[src/rtl/event_sync_arbiter.sv]
// Synchronizes rising edges from NUM_CH async lines into pending flags and presents them one at a time, round-robin.
// Edge to pending is SYNC_STAGES+1 cycles, pending to event_valid 1 cycle; event_valid/event_id hold until event_ready.
module event_sync_arbiter #(
  parameter int NUM_CH      = 4,
  parameter int ID_W        = 2,
  parameter int SYNC_STAGES = 2
) (
  input  logic              clk,
  input  logic              clr_n,
  input  logic [NUM_CH-1:0] async_sig,
  input  logic [NUM_CH-1:0] ch_enable,
  output logic              event_valid,
  output logic [ID_W-1:0]   event_id,
  input  logic              event_ready,
  output logic [NUM_CH-1:0] pending,
  output logic [NUM_CH-1:0] overflow,
  input  logic              ovf_clear
);

  localparam int WARM_W = $clog2(SYNC_STAGES + 2);

  typedef enum logic {IDLE, PRESENT} state_t;

  logic [SYNC_STAGES-1:0][NUM_CH-1:0] sync_q;
  logic [NUM_CH-1:0]                  hist_q;
  logic [WARM_W-1:0]                  warm_cnt;
  logic                               warm_done;
  logic [NUM_CH-1:0]                  sync_out;
  logic [NUM_CH-1:0]                  rise;

  state_t            state_q, state_nxt;
  logic [ID_W-1:0]   ptr_q, ptr_nxt;
  logic [ID_W-1:0]   id_q, id_nxt;
  logic [NUM_CH-1:0] req;
  logic              found;
  logic [ID_W-1:0]   grant;
  logic              cur_en;
  logic              accept;
  logic [NUM_CH-1:0] acc_vec;
  logic [NUM_CH-1:0] pending_nxt;
  logic [NUM_CH-1:0] overflow_nxt;

  assign sync_out  = sync_q[SYNC_STAGES-1];
  assign warm_done = (warm_cnt == WARM_W'(SYNC_STAGES + 1));
  // Edges are masked until the history flop has caught up with the synchronizer after reset.
  assign rise      = warm_done ? (sync_out & ~hist_q) : '0;

  always_ff @(posedge clk or negedge clr_n) begin
    if (!clr_n) begin
      sync_q   <= '0;
      hist_q   <= '0;
      warm_cnt <= '0;
    end else begin
      sync_q <= {sync_q[SYNC_STAGES-2:0], async_sig};
      hist_q <= sync_out;
      if (!warm_done) warm_cnt <= warm_cnt + 1'b1;
    end
  end

  always_comb begin
    cur_en  = 1'b0;
    acc_vec = '0;
    for (int i = 0; i < NUM_CH; i++) begin
      if (id_q == ID_W'(i)) cur_en = ch_enable[i];
    end
    accept = (state_q == PRESENT) && event_ready && cur_en;
    for (int i = 0; i < NUM_CH; i++) begin
      acc_vec[i] = accept && (id_q == ID_W'(i));
    end
  end

  // A rise coinciding with the accept re-arms the channel rather than counting as overflow.
  always_comb begin
    pending_nxt  = '0;
    overflow_nxt = ovf_clear ? '0 : overflow;
    for (int i = 0; i < NUM_CH; i++) begin
      pending_nxt[i] = ch_enable[i] && (rise[i] || (pending[i] && !acc_vec[i]));
      if (ch_enable[i] && rise[i] && pending[i] && !acc_vec[i]) overflow_nxt[i] = 1'b1;
    end
  end

  always_ff @(posedge clk or negedge clr_n) begin
    if (!clr_n) begin
      pending  <= '0;
      overflow <= '0;
    end else begin
      pending  <= pending_nxt;
      overflow <= overflow_nxt;
    end
  end

  // Round-robin search starting one past the last granted channel.
  always_comb begin
    req   = pending & ch_enable;
    found = 1'b0;
    grant = '0;
    for (int off = 1; off <= NUM_CH; off++) begin
      for (int i = 0; i < NUM_CH; i++) begin
        if (!found && req[i] && (i == (int'(ptr_q) + off) % NUM_CH)) begin
          found = 1'b1;
          grant = ID_W'(i);
        end
      end
    end
  end

  always_comb begin
    state_nxt = state_q;
    ptr_nxt   = ptr_q;
    id_nxt    = id_q;
    case (state_q)
      IDLE: begin
        if (found) begin
          state_nxt = PRESENT;
          id_nxt    = grant;
        end
      end
      PRESENT: begin
        if (!cur_en) begin
          state_nxt = IDLE;
        end else if (event_ready) begin
          state_nxt = IDLE;
          ptr_nxt   = id_q;
        end
      end
      default: state_nxt = IDLE;
    endcase
  end

  always_ff @(posedge clk or negedge clr_n) begin
    if (!clr_n) begin
      state_q <= IDLE;
      ptr_q   <= ID_W'(NUM_CH - 1);
      id_q    <= '0;
    end else begin
      state_q <= state_nxt;
      ptr_q   <= ptr_nxt;
      id_q    <= id_nxt;
    end
  end

  assign event_valid = (state_q == PRESENT);
  assign event_id    = id_q;

endmodule
[config.mk]
export PLATFORM = asap7
export DESIGN_NAME = event_sync_arbiter
export DESIGN_NICKNAME = d
export VERILOG_FILES = /design/src/rtl/event_sync_arbiter.sv
export SDC_FILE = /design/constraint.sdc
export NUM_CORES = 1
export LEC_CHECK = 0
export BUFFER_PORTS_ARGS = -buffer_cell BUFx3_ASAP7_75t_R
export CAP_MARGIN = 20
export CORE_AREA = 1.5 1.5 8.7 8.9
export CORNER = BC
export DETAILED_ROUTE_END_ITERATION = 16
export DIE_AREA = 0 0 10.2 10.4
export GPL_ROUTABILITY_DRIVEN = 0
export GPL_TIMING_DRIVEN = 0
export PLACE_DENSITY = 0.63
export SETUP_SLACK_MARGIN = 10.0
export SLEW_MARGIN = 20
export SYNTH_ARGS = -nofsm -noshare
export SYNTH_HDL_FRONTEND = slang
export SYNTH_SLANG_ARGS = --single-unit
[constraint.sdc]
# times in ps, capacitances in fF
create_clock -name clk -period 210 [get_ports clk]
set_clock_uncertainty 5 [all_clocks]
set_input_delay 10.5 -clock clk [delete_from_list [all_inputs] [get_ports clk]]
set_output_delay 10.5 -clock clk [all_outputs]
set_load 2 [all_outputs]
# After elaboration in Yosys (flattened, before gate mapping)
# Cells that the tools add are included.
# W data, S select, Z words.
[totals] output_inout_bits=11 elab_cells=181 input_bits=12 ff_bits=27
[op_classes] reduce_logical=95 bitwise_logic=8 n_mux=45 addsub=5 n_eq_ne=16
[ops] op="$logic_not A32 Y1" count=4
[ops] op="$logic_and A1 B1 Y1" count=57
[ops] op="$mux W1" count=28
[ops] op="$mux W2" count=14
[ops] op="$eq A3 B3 Y1 const A" count=8
[ops] op="$logic_not A1 Y1" count=19
[ops] op="$eq A2 B3 Y1 const A" count=4
[ops] op="$and A4 B4 Y4" count=2
[ops] op="$mux W4" count=2
[ops] op="$reduce_bool A2 Y1" count=4
[ops] op="$reduce_or A2 Y1" count=4
[ops] op="$add A2 B1 Y2 const B" count=3
[ops] op="$eq A2 B2 Y1 const B" count=3
[ops] op="$add A2 B2 Y2 const B" count=2
[ops] op="$and A1 B1 Y1 const A" count=4
[ops] op="$logic_or A1 B1 Y1" count=4
[ops] op="$not A4 Y4" count=1
[ops] op="$reduce_and A3 Y1" count=1
[ops] op="$eq A2 B1 Y1 const B" count=1
[ops] op="$logic_not A2 Y1" count=1
[ops] op="$pmux W1 S2" count=1
[ops] op="$reduce_and A2 Y1" count=1
[ops] op="$not A1 Y1" count=1

# Depth between registers and ports, before layout
# Gate-level depths: netlist of run 1.
[depth] depth_word=68 ltp_mapped=5 mapped_depth_nobuf=5

# Worst setup path after synthesis of run 1
# OpenSTA, ideal clock, no wires.
[synth_path] kind="reg-to-reg" start="reg id_q[1] (netlist: event_id[1])" end="reg ptr_q[1]" path_stages_with_launch=6 setup_time_ps=14.7 required_time_ps=190.3 period_less_slack_ps=152.7 arrival_ps=133.0 slack_ps=57.3 n_path_buf=0 path_cell_list="DFFASRHQNx1 INVx2 AO21x1 AO22x2 AO21x1 OA21x2"
[synth_between] elab_chain_cells=6 word_cells_on_any_way=9 classes_between="eq/ne (3); mux (4); reduce/logical (2)"
[synth_lines] item="start: declaration" line_no="33" rtl="logic [ID_W-1:0] id_q, id_nxt;"
[synth_lines] item="start signal: assignment" line_no="138" rtl="id_q <= id_nxt;"
[synth_lines] item="$logic_not A2 Y1" line_no="64" rtl="if (id_q == ID_W'(i)) cur_en = ch_enable[i];"
[synth_lines] item="$mux W1 (4 in series)" line_no="64"
[synth_lines] item="$reduce_and A3 Y1 (no source line)"
[synth_lines] item="end signal: assignment" line_no="133" rtl="ptr_q <= ID_W'(NUM_CH - 1);"
[synth_lines] item="end signal: assignment" line_no="137" rtl="ptr_q <= ptr_nxt;"
[synth_lines] item="end: declaration" line_no="32" rtl="logic [ID_W-1:0] ptr_q, ptr_nxt;"
# Parallel ways exist; a longest one is shown, timed or not.
# A chain may end at the register's enable or synchronous reset.

# Final worst setup path of run 1
[layout_path] start="reg warm_cnt[1]" end="reg overflow[1]"
[layout_between] elab_chain_cells=6 word_cells_on_any_way=7 classes_between="eq/ne (1); mux (2); reduce/logical (4)"
[layout_lines] item="start: declaration" line_no="26" rtl="logic [WARM_W-1:0] warm_cnt;"
[layout_lines] item="start signal: assignment" line_no="56" rtl="if (!warm_done) warm_cnt <= warm_cnt + 1'b1;"
[layout_lines] item="$eq A2 B2 Y1 *" line_no="44" rtl="assign warm_done = (warm_cnt == WARM_W'(SYNC_STAGES + 1));"
[layout_lines] item="$mux W4 *" line_no="46" rtl="assign rise = warm_done ? (sync_out & ~hist_q) : '0;"
[layout_lines] item="$logic_and A1 B1 Y1 * (3 in series)" line_no="78" rtl="if (ch_enable[i] && rise[i] && pending[i] && !acc_vec[i]) overflow_nxt[i] = 1'b1;"
[layout_lines] item="$mux W1 / $reduce_bool A2 Y1 (equally long branches)"
[layout_lines] item="end signal: assignment" line_no="88" rtl="overflow <= overflow_nxt;"
[layout_lines] item="end: declaration" line_no="16" rtl="output logic [NUM_CH-1:0] overflow,"
# Every way passes the cells marked *; elsewhere a longest branch is shown, timed or not.

==> results of run 1 <==
==> cell families after synthesis <==
family	Yosys count	share of synthesized area
buffers and inverters	29	0.0802
flip-flops	27	0.592
AND/OR/NAND/NOR	30	0.163
other	1	0.00253
AO/OA/AOI/OAI	26	0.162
==> cell usage in the layout, fill, tap and decap left out <==
cell / count
INVx4: 1
NAND2x1: 4
AND3x1: 7
AO22x1: 4
AND5x1: 1
DFFASRHQNx1: 27
INVx2: 3
INVx5: 1
BUFx2: 37
NOR2x1: 4
OR4x1: 2
BUFx3: 22
OA21x2: 8
AO21x1: 7
AO22x2: 1
OAI21x1: 2
AND2x2: 6
AO32x1: 2
INVx1: 24
OR5x1: 3
OR4x2: 1
INVx3: 1
TIEHIx1: 27
OR3x1: 1
OA211x2: 2
AND4x1: 1
==> registers in the layout (all words and copies together), names as in the netlist <==
| name | count |
|---|---|
| sync_q | 4 |
| pending | 4 |
| event_valid | 1 |
| hist_q | 4 |
| overflow | 4 |
| warm_cnt | 2 |
| sync_out | 4 |
| ptr_q | 2 |
| event_id | 2 |
==> power groups by stage <==
stage               Combinational, mW  Sequential (mW)  Clock, mW
global placement                0.153            0.218          0
finish                          0.169            0.214     0.0890
CTS                             0.168            0.214     0.0902
floorplan                       0.112            0.214          0
global route                    0.176            0.216     0.0959
detailed placement              0.155            0.219          0
==> how the worst min path moves through the flow <==
stage               cells after the start    endpoint  slack [ps]         start
global placement                        1   sync_q[1]           6  async_sig[1]
global route                            4  pending[0]           2  ch_enable[0]
detailed placement                      1   sync_q[0]           6  async_sig[0]
CTS                                     4    ptr_q[0]        0.08   event_ready
finish                                  4  pending[1]           3  ch_enable[1]
floorplan                               0    ptr_q[0]         -20         clr_n
==> final cells by class <==
class                      count  area [um2]
timing repair buffer          56        4.40
fill                         254        25.8
multi-input combinational     56        5.61
inverter                      29        1.39
clock buffer                   3       0.219
tap                           52        1.52
sequential                    27        10.2
tie                           27        1.18
clock inverter                 1       0.102
==> what timing repair did <==
| item | CTS | global route |
|---|---|---|
| hold endpoints to repair | 42 | 1 |
| hold buffers | 33 | 1 |
| endpoints found under the setup margin | 0 | 0 |
| gates resized for setup | 0 | 0 |
| setup buffers | 0 | 0 |
==> through the flow <==
stage	instances	hold WS (ps)	total power, mW	area (um2)
after floorplan	139	-20.3	0.326	18.4
after global placement	213	5.75	0.372	21.9
after detailed placement	213	5.74	0.373	21.9
after CTS	250	0.0799	0.473	24.6
after global routing	251	1.99	0.488	24.7
final	251	3.15	0.472	24.7
==> routing by layer <==
layer	up-vias	GRT usage
M2	737	0.0945
M5	0	0.0120
M4	16	0.0188
M3	84	0.0932
M1	518	-
M6	0	0
M7	-	0
==> worst max-delay path, cell delays in order, from the launching register on <==
cell         delay, ps
DFFASRHQNx1         57
NOR2x1              19
AND3x1              22
INVx1                7
OR4x1               28
OAI21x1              6
BUFx2               14
==> run_results.csv, run 1 <==
group,metric,value,unit
cts,insertion_delay,41,ps
flow_run,maxCapViolations,0,
global_routing,grt_first_pass_wirelength,611,um
run_status,run_status,"finished clean",
timing,drv_slew,0,
layout,nets,212,
pwr,p_clk_frac,0.188,
min_path,hp-class,"input pin to flip-flop",
pwr,peakVddDrop,4190,uV
detailed_routing,top_layer_used,"M5",
floorplanning,die_area,106,um2
layout,syn_to_final_growth,42.7,%
global_routing,grt_pass1_vias,1347,
cts,tritoncts,"built",
synthesis,yosys-top-cells-count,"DFFASRHQNx1 (27), INVx1 (24), OA21x2 (8)",
layout,postLayoutCoreUtil,0.489,
pwr,switching_share,0.369,
pwr,p_per_area,19200,nW/um2
detailed_routing,wl_m4,42,um
worst_setup_path,critPathLaunch,"warm_cnt[1]",
floorplanning,die_height,10.4,um
detailed_routing,dr.pass1.iters,2,
layout,diodes,0,
floorplanning,core_area,50.4,um2
synthesis,async_flop_share,1.00,
placement,dp_hpwl,255,um
floorplanning,rows,26,
placement,place_ws,49.8,ps
timing,fmax,5810,MHz
detailed_routing,drt-m2-wl,128,um
worst_setup_path,r2r_start,"warm_cnt[1]",
timing,fin_crit,172,ps
detailed_routing,vias,1355,
synthesis,yosys_register_bits,27,
timing,setup_violations,0,
cts,clk_pin_slew,38,ps
global_routing,grt-ovfl-total,0,
detailed_routing,postRouteAntennaNets,0,
synthesis,yosys.area.top_type,"DFFASRHQNx1",
floorplanning,start_util,0.343,
timing,max_slew_margin,0.712,
pwr,internal-power,0.298,mW
detailed_routing,drt_iter0_markers,25,
detailed_routing,route.detailed.drc,0,
worst_setup_path,cp.arrival,194,ps
worst_setup_path,worstRegToRegCells,6,
pwr,p_seq_frac,0.454,
worst_setup_path,r2r-end,"overflow[1]",
global_routing,grt_max_degree,28,
synthesis,synthMostInstantiatedCell,"DFFASRHQNx1",
synthesis,synth_cell_types,23,
layout,drive_above_1_share,0.417,
timing,setup-tns-final,0,ps
synthesis,synthCells,113,
synthesis,synth_area_leaders,"DFFASRHQNx1 (59%), INVx1 (6.1%), OA21x2 (4.7%)",
detailed_routing,wl_m3,185,um
floorplanning,die_x,10.2,um
pwr,p_leak,11.0,nW
detailed_routing,wl_per_cell,1.46,um
pwr,net-switching-power,0.175,mW
worst_setup_path,crit_type,"flip-flop to flip-flop",
synthesis,synth_top_area_frac,0.592,
synthesis,synth_area,17.3,um2
cts,h-tree-depth,1,
worst_setup_path,end_kind,"flip-flop",
worst_setup_path,reg2reg_slack,38,ps
synthesis,yosysSeqAreaShare,0.592,
cts,clock_tree.root_cell,"BUFx2",
worst_setup_path,endpoint,"overflow[1]",
detailed_routing,viasPerCell,5.40,
timing,setup_ws,37.8,ps
worst_setup_path,cp.required,232,ps
timing,period_share,0.820,
cts,numCtsBuffers,3,
timing,rsz0062_at_grt,"no",
pwr,pwr-share-comb,0.358,
global_routing,track_usage,0.0449,
detailed_routing,totalWireLength,367,um
placement,io_buffers,22,
worst_setup_path,path_max_fanout,4,
cts,cts_sinks,27,
cts,cts.path.max_buffers,2,
timing,hold_viol,0,
worst_setup_path,cp-start-kind,"flip-flop",
timing,worst_pin_slew,92.2,ps
floorplanning,io_pins,23,
synthesis,ys_warn_count,1,
synthesis,synth_ff_type,"DFFASRHQNx1",
synthesis,syn_area_per_cell,0.153,um2
No activity file was read; power rests on OpenSTA's default activity.
==> run 2, diff against run 1 <==
- clock period: 210 -> 165 ps (I/O delays scaled with it)
==> run_results.csv, run 2 (same netlist as run 1, synthesis figures left out) <==
group,metric,value,unit
run_status,run_status,"finished clean",
placement,dp_hpwl,255,um
floorplanning,die_area,106,um2
global_routing,grt_max_degree,28,
worst_setup_path,cp-start-kind,"flip-flop",
min_path,hp-class,"input pin to flip-flop",
timing,period_share,0.979,
timing,setup_violations,0,
flow_run,maxCapViolations,0,
timing,worst_pin_slew,95.6,ps
floorplanning,io_pins,23,
cts,clock_tree.root_cell,"BUFx2",
global_routing,grt-ovfl-total,0,
timing,setup_ws,3.50,ps
worst_setup_path,end_kind,"flip-flop",
floorplanning,die_height,10.4,um
cts,clk_pin_slew,35,ps
cts,cts.path.max_buffers,2,
worst_setup_path,path_buf_inv,0,
cts,cts_sinks,27,
placement,place_ws,4.79,ps
global_routing,track_usage,0.0458,
detailed_routing,route.detailed.drc,0,
worst_setup_path,slowest_delay,59,ps
global_routing,grt_pass1_vias,1380,
pwr,internal-power,0.392,mW
detailed_routing,totalWireLength,376,um
detailed_routing,drt_iter0_markers,26,
timing,hold_viol,0,
detailed_routing,vias,1402,
layout,final_common_cell,"BUFx2",
worst_setup_path,path_max_fanout,5,
worst_setup_path,cp.required,190,ps
timing,setup-tns-final,0,ps
timing,rsz0062_at_grt,"yes",
layout,fillCellCount,247,
timing,max_slew_margin,0.701,
cts,cts_resized,0,
pwr,p_clk_frac,0.183,
layout,layout_common_cells,"BUFx2 (40), BUFx3 (28), DFFASRHQNx1 (27), TIEHIx1 (27), INVx1 (24)",
pwr,p_leak,11.7,nW
timing,drv_slew,0,
detailed_routing,postRouteAntennaNets,0,
floorplanning,rows,26,
worst_setup_path,cp.arrival,186,ps
detailed_routing,dr.pass1.iters,2,
cts,tritoncts,"built",
cts,numCtsBuffers,3,
detailed_routing,viasPerCell,5.39,
layout,nets,221,
floorplanning,core_area,50.4,um2
layout,diodes,0,
layout,drive_above_1_share,0.442,
detailed_routing,wl_per_cell,1.45,um
floorplanning,start_util,0.343,
pwr,pwr-share-comb,0.379,
timing,fin_crit,161,ps
pwr,net-switching-power,0.227,mW
worst_setup_path,path_cells,"AND2x2, AO21x1, AO22x2, NAND2x1, OA21x2",
worst_setup_path,crit_type,"flip-flop to flip-flop",
floorplanning,die_x,10.2,um
layout,syn_to_final_growth,47.0,%
cts,insertion_delay,41,ps
pwr,p_per_area,24400,nW/um2
cts,h-tree-depth,1,
timing,fmax,6190,MHz
global_routing,grt_first_pass_wirelength,626,um
placement,io_buffers,22,
pwr,switching_share,0.367,
worst_setup_path,crit_family,"flip-flops",
pwr,peakVddDrop,5380,uV
worst_setup_path,crit_slowest_cell,"DFFASRHQNx1",
pwr,p_seq_frac,0.437,
run 2: changes by cell type in the layout (fill, tap and decap cells not counted), sizes merged:
cell | before | now
BUF | 59 | 68
run 2: path summary, 6_finish.rpt:
check	startpoint	endpoint	slack, ps	cells past startpoint
worst min register to register	sync_q[0]	sync_out[0]	27	1
max in group asynchronous	clr_n	ptr_q[1]	99	4
worst max register to register	event_id[1]	ptr_q[1]	4	5
worst min-delay path	ch_enable[2]	pending[2]	2	4
worst max-delay path	event_id[1]	ptr_q[1]	4	5
min in group asynchronous	clr_n	overflow[0]	3	4
run 2: per-layer routing:
| metal | track usage | wire length, um | vias up |
|---|---|---|---|
| M7 | 0 | 0 | - |
| M6 | 0 | 0 | 0 |
| M5 | 0.0112 | 8 | 0 |
| M2 | 0.0973 | 134 | 776 |
| M4 | 0.0164 | 37 | 12 |
| M1 | - | - | 536 |
| M3 | 0.0969 | 196 | 78 |
run 2: area by class of cell:
type | instances | area, um2 | share of cell area
sequential | 27 | 10.2 | 0.403
clock inverter | 1 | 0.102 | 0.00402
inverter | 29 | 1.39 | 0.0545
timing repair buffer | 65 | 5.15 | 0.203
multi-input combinational | 56 | 5.61 | 0.221
tie | 27 | 1.18 | 0.0465
clock buffer | 3 | 0.219 | 0.00861
tap | 52 | 1.52 | 0.0597
run 2: through the flow:
| step | power (mW) | instance area (um2) | hold WS [ps] | util | instances |
|---|---|---|---|---|---|
| 2_1_floorplan | 0.415 | 18.4 | -22.5 | - | 139 |
| 3_3_place_gp | 0.473 | 21.9 | 3.50 | 0.433 | 213 |
| 3_5_place_dp | 0.475 | 21.9 | 3.49 | 0.433 | 213 |
| 4_1_cts | 0.612 | 25.2 | 1.13 | 0.500 | 258 |
| 5_1_grt | 0.639 | 25.4 | 0.417 | 0.504 | 260 |
| 6_report | 0.619 | 25.4 | 1.94 | 0.504 | 260 |
run 2: worst reg2reg max path, stage delays in order (launching register included):
cell and delay, ps:
DFFASRHQNx1 59, AND2x2 22, AO21x1 15, AO22x2 23
NAND2x1 12, OA21x2 17
run 2: what timing repair did:
| action | in CTS | in global routing |
|---|---|---|
| endpoints found under the hold margin | 42 | 0 |
| endpoints found under the setup margin | 4 | 4 |
| pin swaps | 0 | 2 |
| setup buffers | 4 | 2 |
| hold buffers | 37 | 0 |
run 2: power groups by stage:
stage	sequential [mW]	clock [mW]	combinational, mW
5_1_grt	0.273	0.122	0.244
6_report	0.271	0.114	0.235
3_5_place_dp	0.278	0	0.197
4_1_cts	0.271	0.115	0.227
3_3_place_gp	0.278	0	0.195
2_1_floorplan	0.272	0	0.142
==> run 3, diff against run 2 <==
- SETUP_SLACK_MARGIN: 10.0 -> 30.0
==> run_results.csv, run 3 (same netlist as run 1, synthesis figures left out) <==
group,metric,value,unit
run_status,run_status,"finished, violations left",
detailed_routing,totalWireLength,377,um
min_path,hp-class,"input pin to flip-flop",
layout,nets,225,
worst_setup_path,r2r_start,"event_id[1]",
run_status,violations,"negative setup slack",
floorplanning,die_height,10.4,um
timing,drv_slew,0,
floorplanning,core_area,50.4,um2
worst_setup_path,cp.required,185,ps
layout,diodes,0,
placement,dp_hpwl,258,um
worst_setup_path,cp-start-kind,"flip-flop",
pwr,peakVddDrop,4910,uV
placement,place_ws,4.97,ps
layout,layout_common_cells,"BUFx2 (39), BUFx3 (30), DFFASRHQNx1 (27), TIEHIx1 (27), INVx1 (24)",
timing,worst_pin_slew,89.9,ps
floorplanning,io_pins,23,
detailed_routing,postRouteAntennaNets,0,
global_routing,grt_first_pass_wirelength,608,um
timing,period_share,1.02,
cts,h-tree-depth,1,
pwr,internal-power,0.428,mW
min_path,hp-start,"ovf_clear",
global_routing,grt_max_degree,28,
cts,tritoncts,"built",
pwr,p_clk_frac,0.160,
worst_setup_path,endpoint,"ptr_q[1]",
pwr,switching_share,0.348,
worst_setup_path,worstRegToRegCells,5,
pwr,p_seq_frac,0.407,
worst_setup_path,path_max_fanout,6,
timing,max_slew_margin,0.719,
pwr,p_leak,12.3,nW
placement,io_buffers,22,
detailed_routing,vias,1432,
detailed_routing,dr.pass1.iters,2,
global_routing,use_m2,0.0930,
layout,postLayoutCoreUtil,0.516,
cts,numCtsBuffers,3,
global_routing,grt_pass1_vias,1322,
layout,final_cells,264,
flow_run,maxCapViolations,0,
global_routing,grt-ovfl-total,0,
pwr,pwr-share-comb,0.433,
global_routing,grt_util_m3,0.0943,
floorplanning,start_util,0.343,
timing,setup-tns-final,-7.02,ps
timing,hold_viol,0,
layout,syn_to_final_growth,50.6,%
placement,placed_cells,213,
floorplanning,die_area,106,um2
cts,cts_sinks,27,
floorplanning,die_x,10.2,um
cts,insertion_delay,38,ps
timing,rsz0062_at_grt,"yes",
worst_setup_path,cp.arrival,189,ps
timing,fin_crit,169,ps
layout,drive_above_1_share,0.462,
cts,cts.path.max_buffers,2,
cts,clock_tree.root_cell,"BUFx2",
timing,setup_violations,2,
worst_setup_path,reg2reg_slack,-4,ps
worst_setup_path,end_kind,"flip-flop",
detailed_routing,route.detailed.drc,0,
global_routing,m4_usage,0.0152,
pwr,p_per_area,25300,nW/um2
worst_setup_path,crit_type,"flip-flop to flip-flop",
placement,dpl_cell_area,21.9,um2
detailed_routing,viasPerCell,5.42,
floorplanning,rows,26,
worst_setup_path,r2r-end,"ptr_q[1]",
worst_setup_path,critPathLaunch,"event_id[1]",
timing,fmax,5930,MHz
pwr,net-switching-power,0.229,mW
layout,final_cell_area,26.0,um2
detailed_routing,wl_per_cell,1.43,um
global_routing,track_usage,0.0441,
timing,setup_ws,-3.74,ps
global_routing,grt_busiest_layer,"M3",
detailed_routing,drt_iter0_markers,21,
cts,clk_pin_slew,32,ps
layout,final_common_cell,"BUFx2",
[run 3: final cells by class]
class,instances,area [um2]
sequential,27,10.2
clock buffer,4,0.292
multi-input combinational,56,5.64
tap,52,1.52
fill,267,24.4
tie,27,1.18
inverter,29,1.39
timing repair buffer,69,5.76
[run 3: what timing repair did]
item / in CTS / in global routing
endpoints found under the hold margin: 42 / 0
setup endpoints to repair: 16 / 17
setup buffers: 10 / 2
resized for setup: 4 / 1
hold buffers: 35 / 0
pin swaps: 5 / 3
[run 3: metal layers]
layer / vias to the layer above / wire, um
M3: 98 / 202
M6: 0 / 0
M2: 774 / 131
M4: 16 / 34
M1: 544 / -
M5: 0 / 9
M7: - / 0
[run 3: worst min path at each step]
stage / end / slack, ps / cells past startpoint
3_5_place_dp: sync_q[1] / 4 / 1
2_1_floorplan: ptr_q[0] / -23 / 0
4_1_cts: overflow[1] / 2 / 5
6_report: overflow[1] / 3 / 5
3_3_place_gp: sync_q[3] / 3 / 1
5_1_grt: overflow[1] / 2 / 5
[run 3: through the flow]
stage          hold slack [ps]  total power [mW]
2_1_floorplan            -22.5             0.415
3_3_place_gp              3.49             0.474
3_5_place_dp              3.56             0.476
4_1_cts                   1.74             0.640
5_1_grt                   1.87             0.675
6_report                  2.65             0.657
[run 3: worst max-delay path: stages, from the launching register on]
cell and delay [ps]:
DFFASRHQNx1 61, AND2x2 23, AO21x1 16, AO22x2 23, NAND2x1 11, OA21x2 17
[run 3: power groups by stage]
stage | logic (mW) | registers (mW) | clock network [mW]
2_1_floorplan | 0.143 | 0.272 | 0
3_3_place_gp | 0.196 | 0.278 | 0
3_5_place_dp | 0.198 | 0.278 | 0
4_1_cts | 0.266 | 0.267 | 0.107
5_1_grt | 0.293 | 0.270 | 0.112
6_report | 0.284 | 0.268 | 0.105
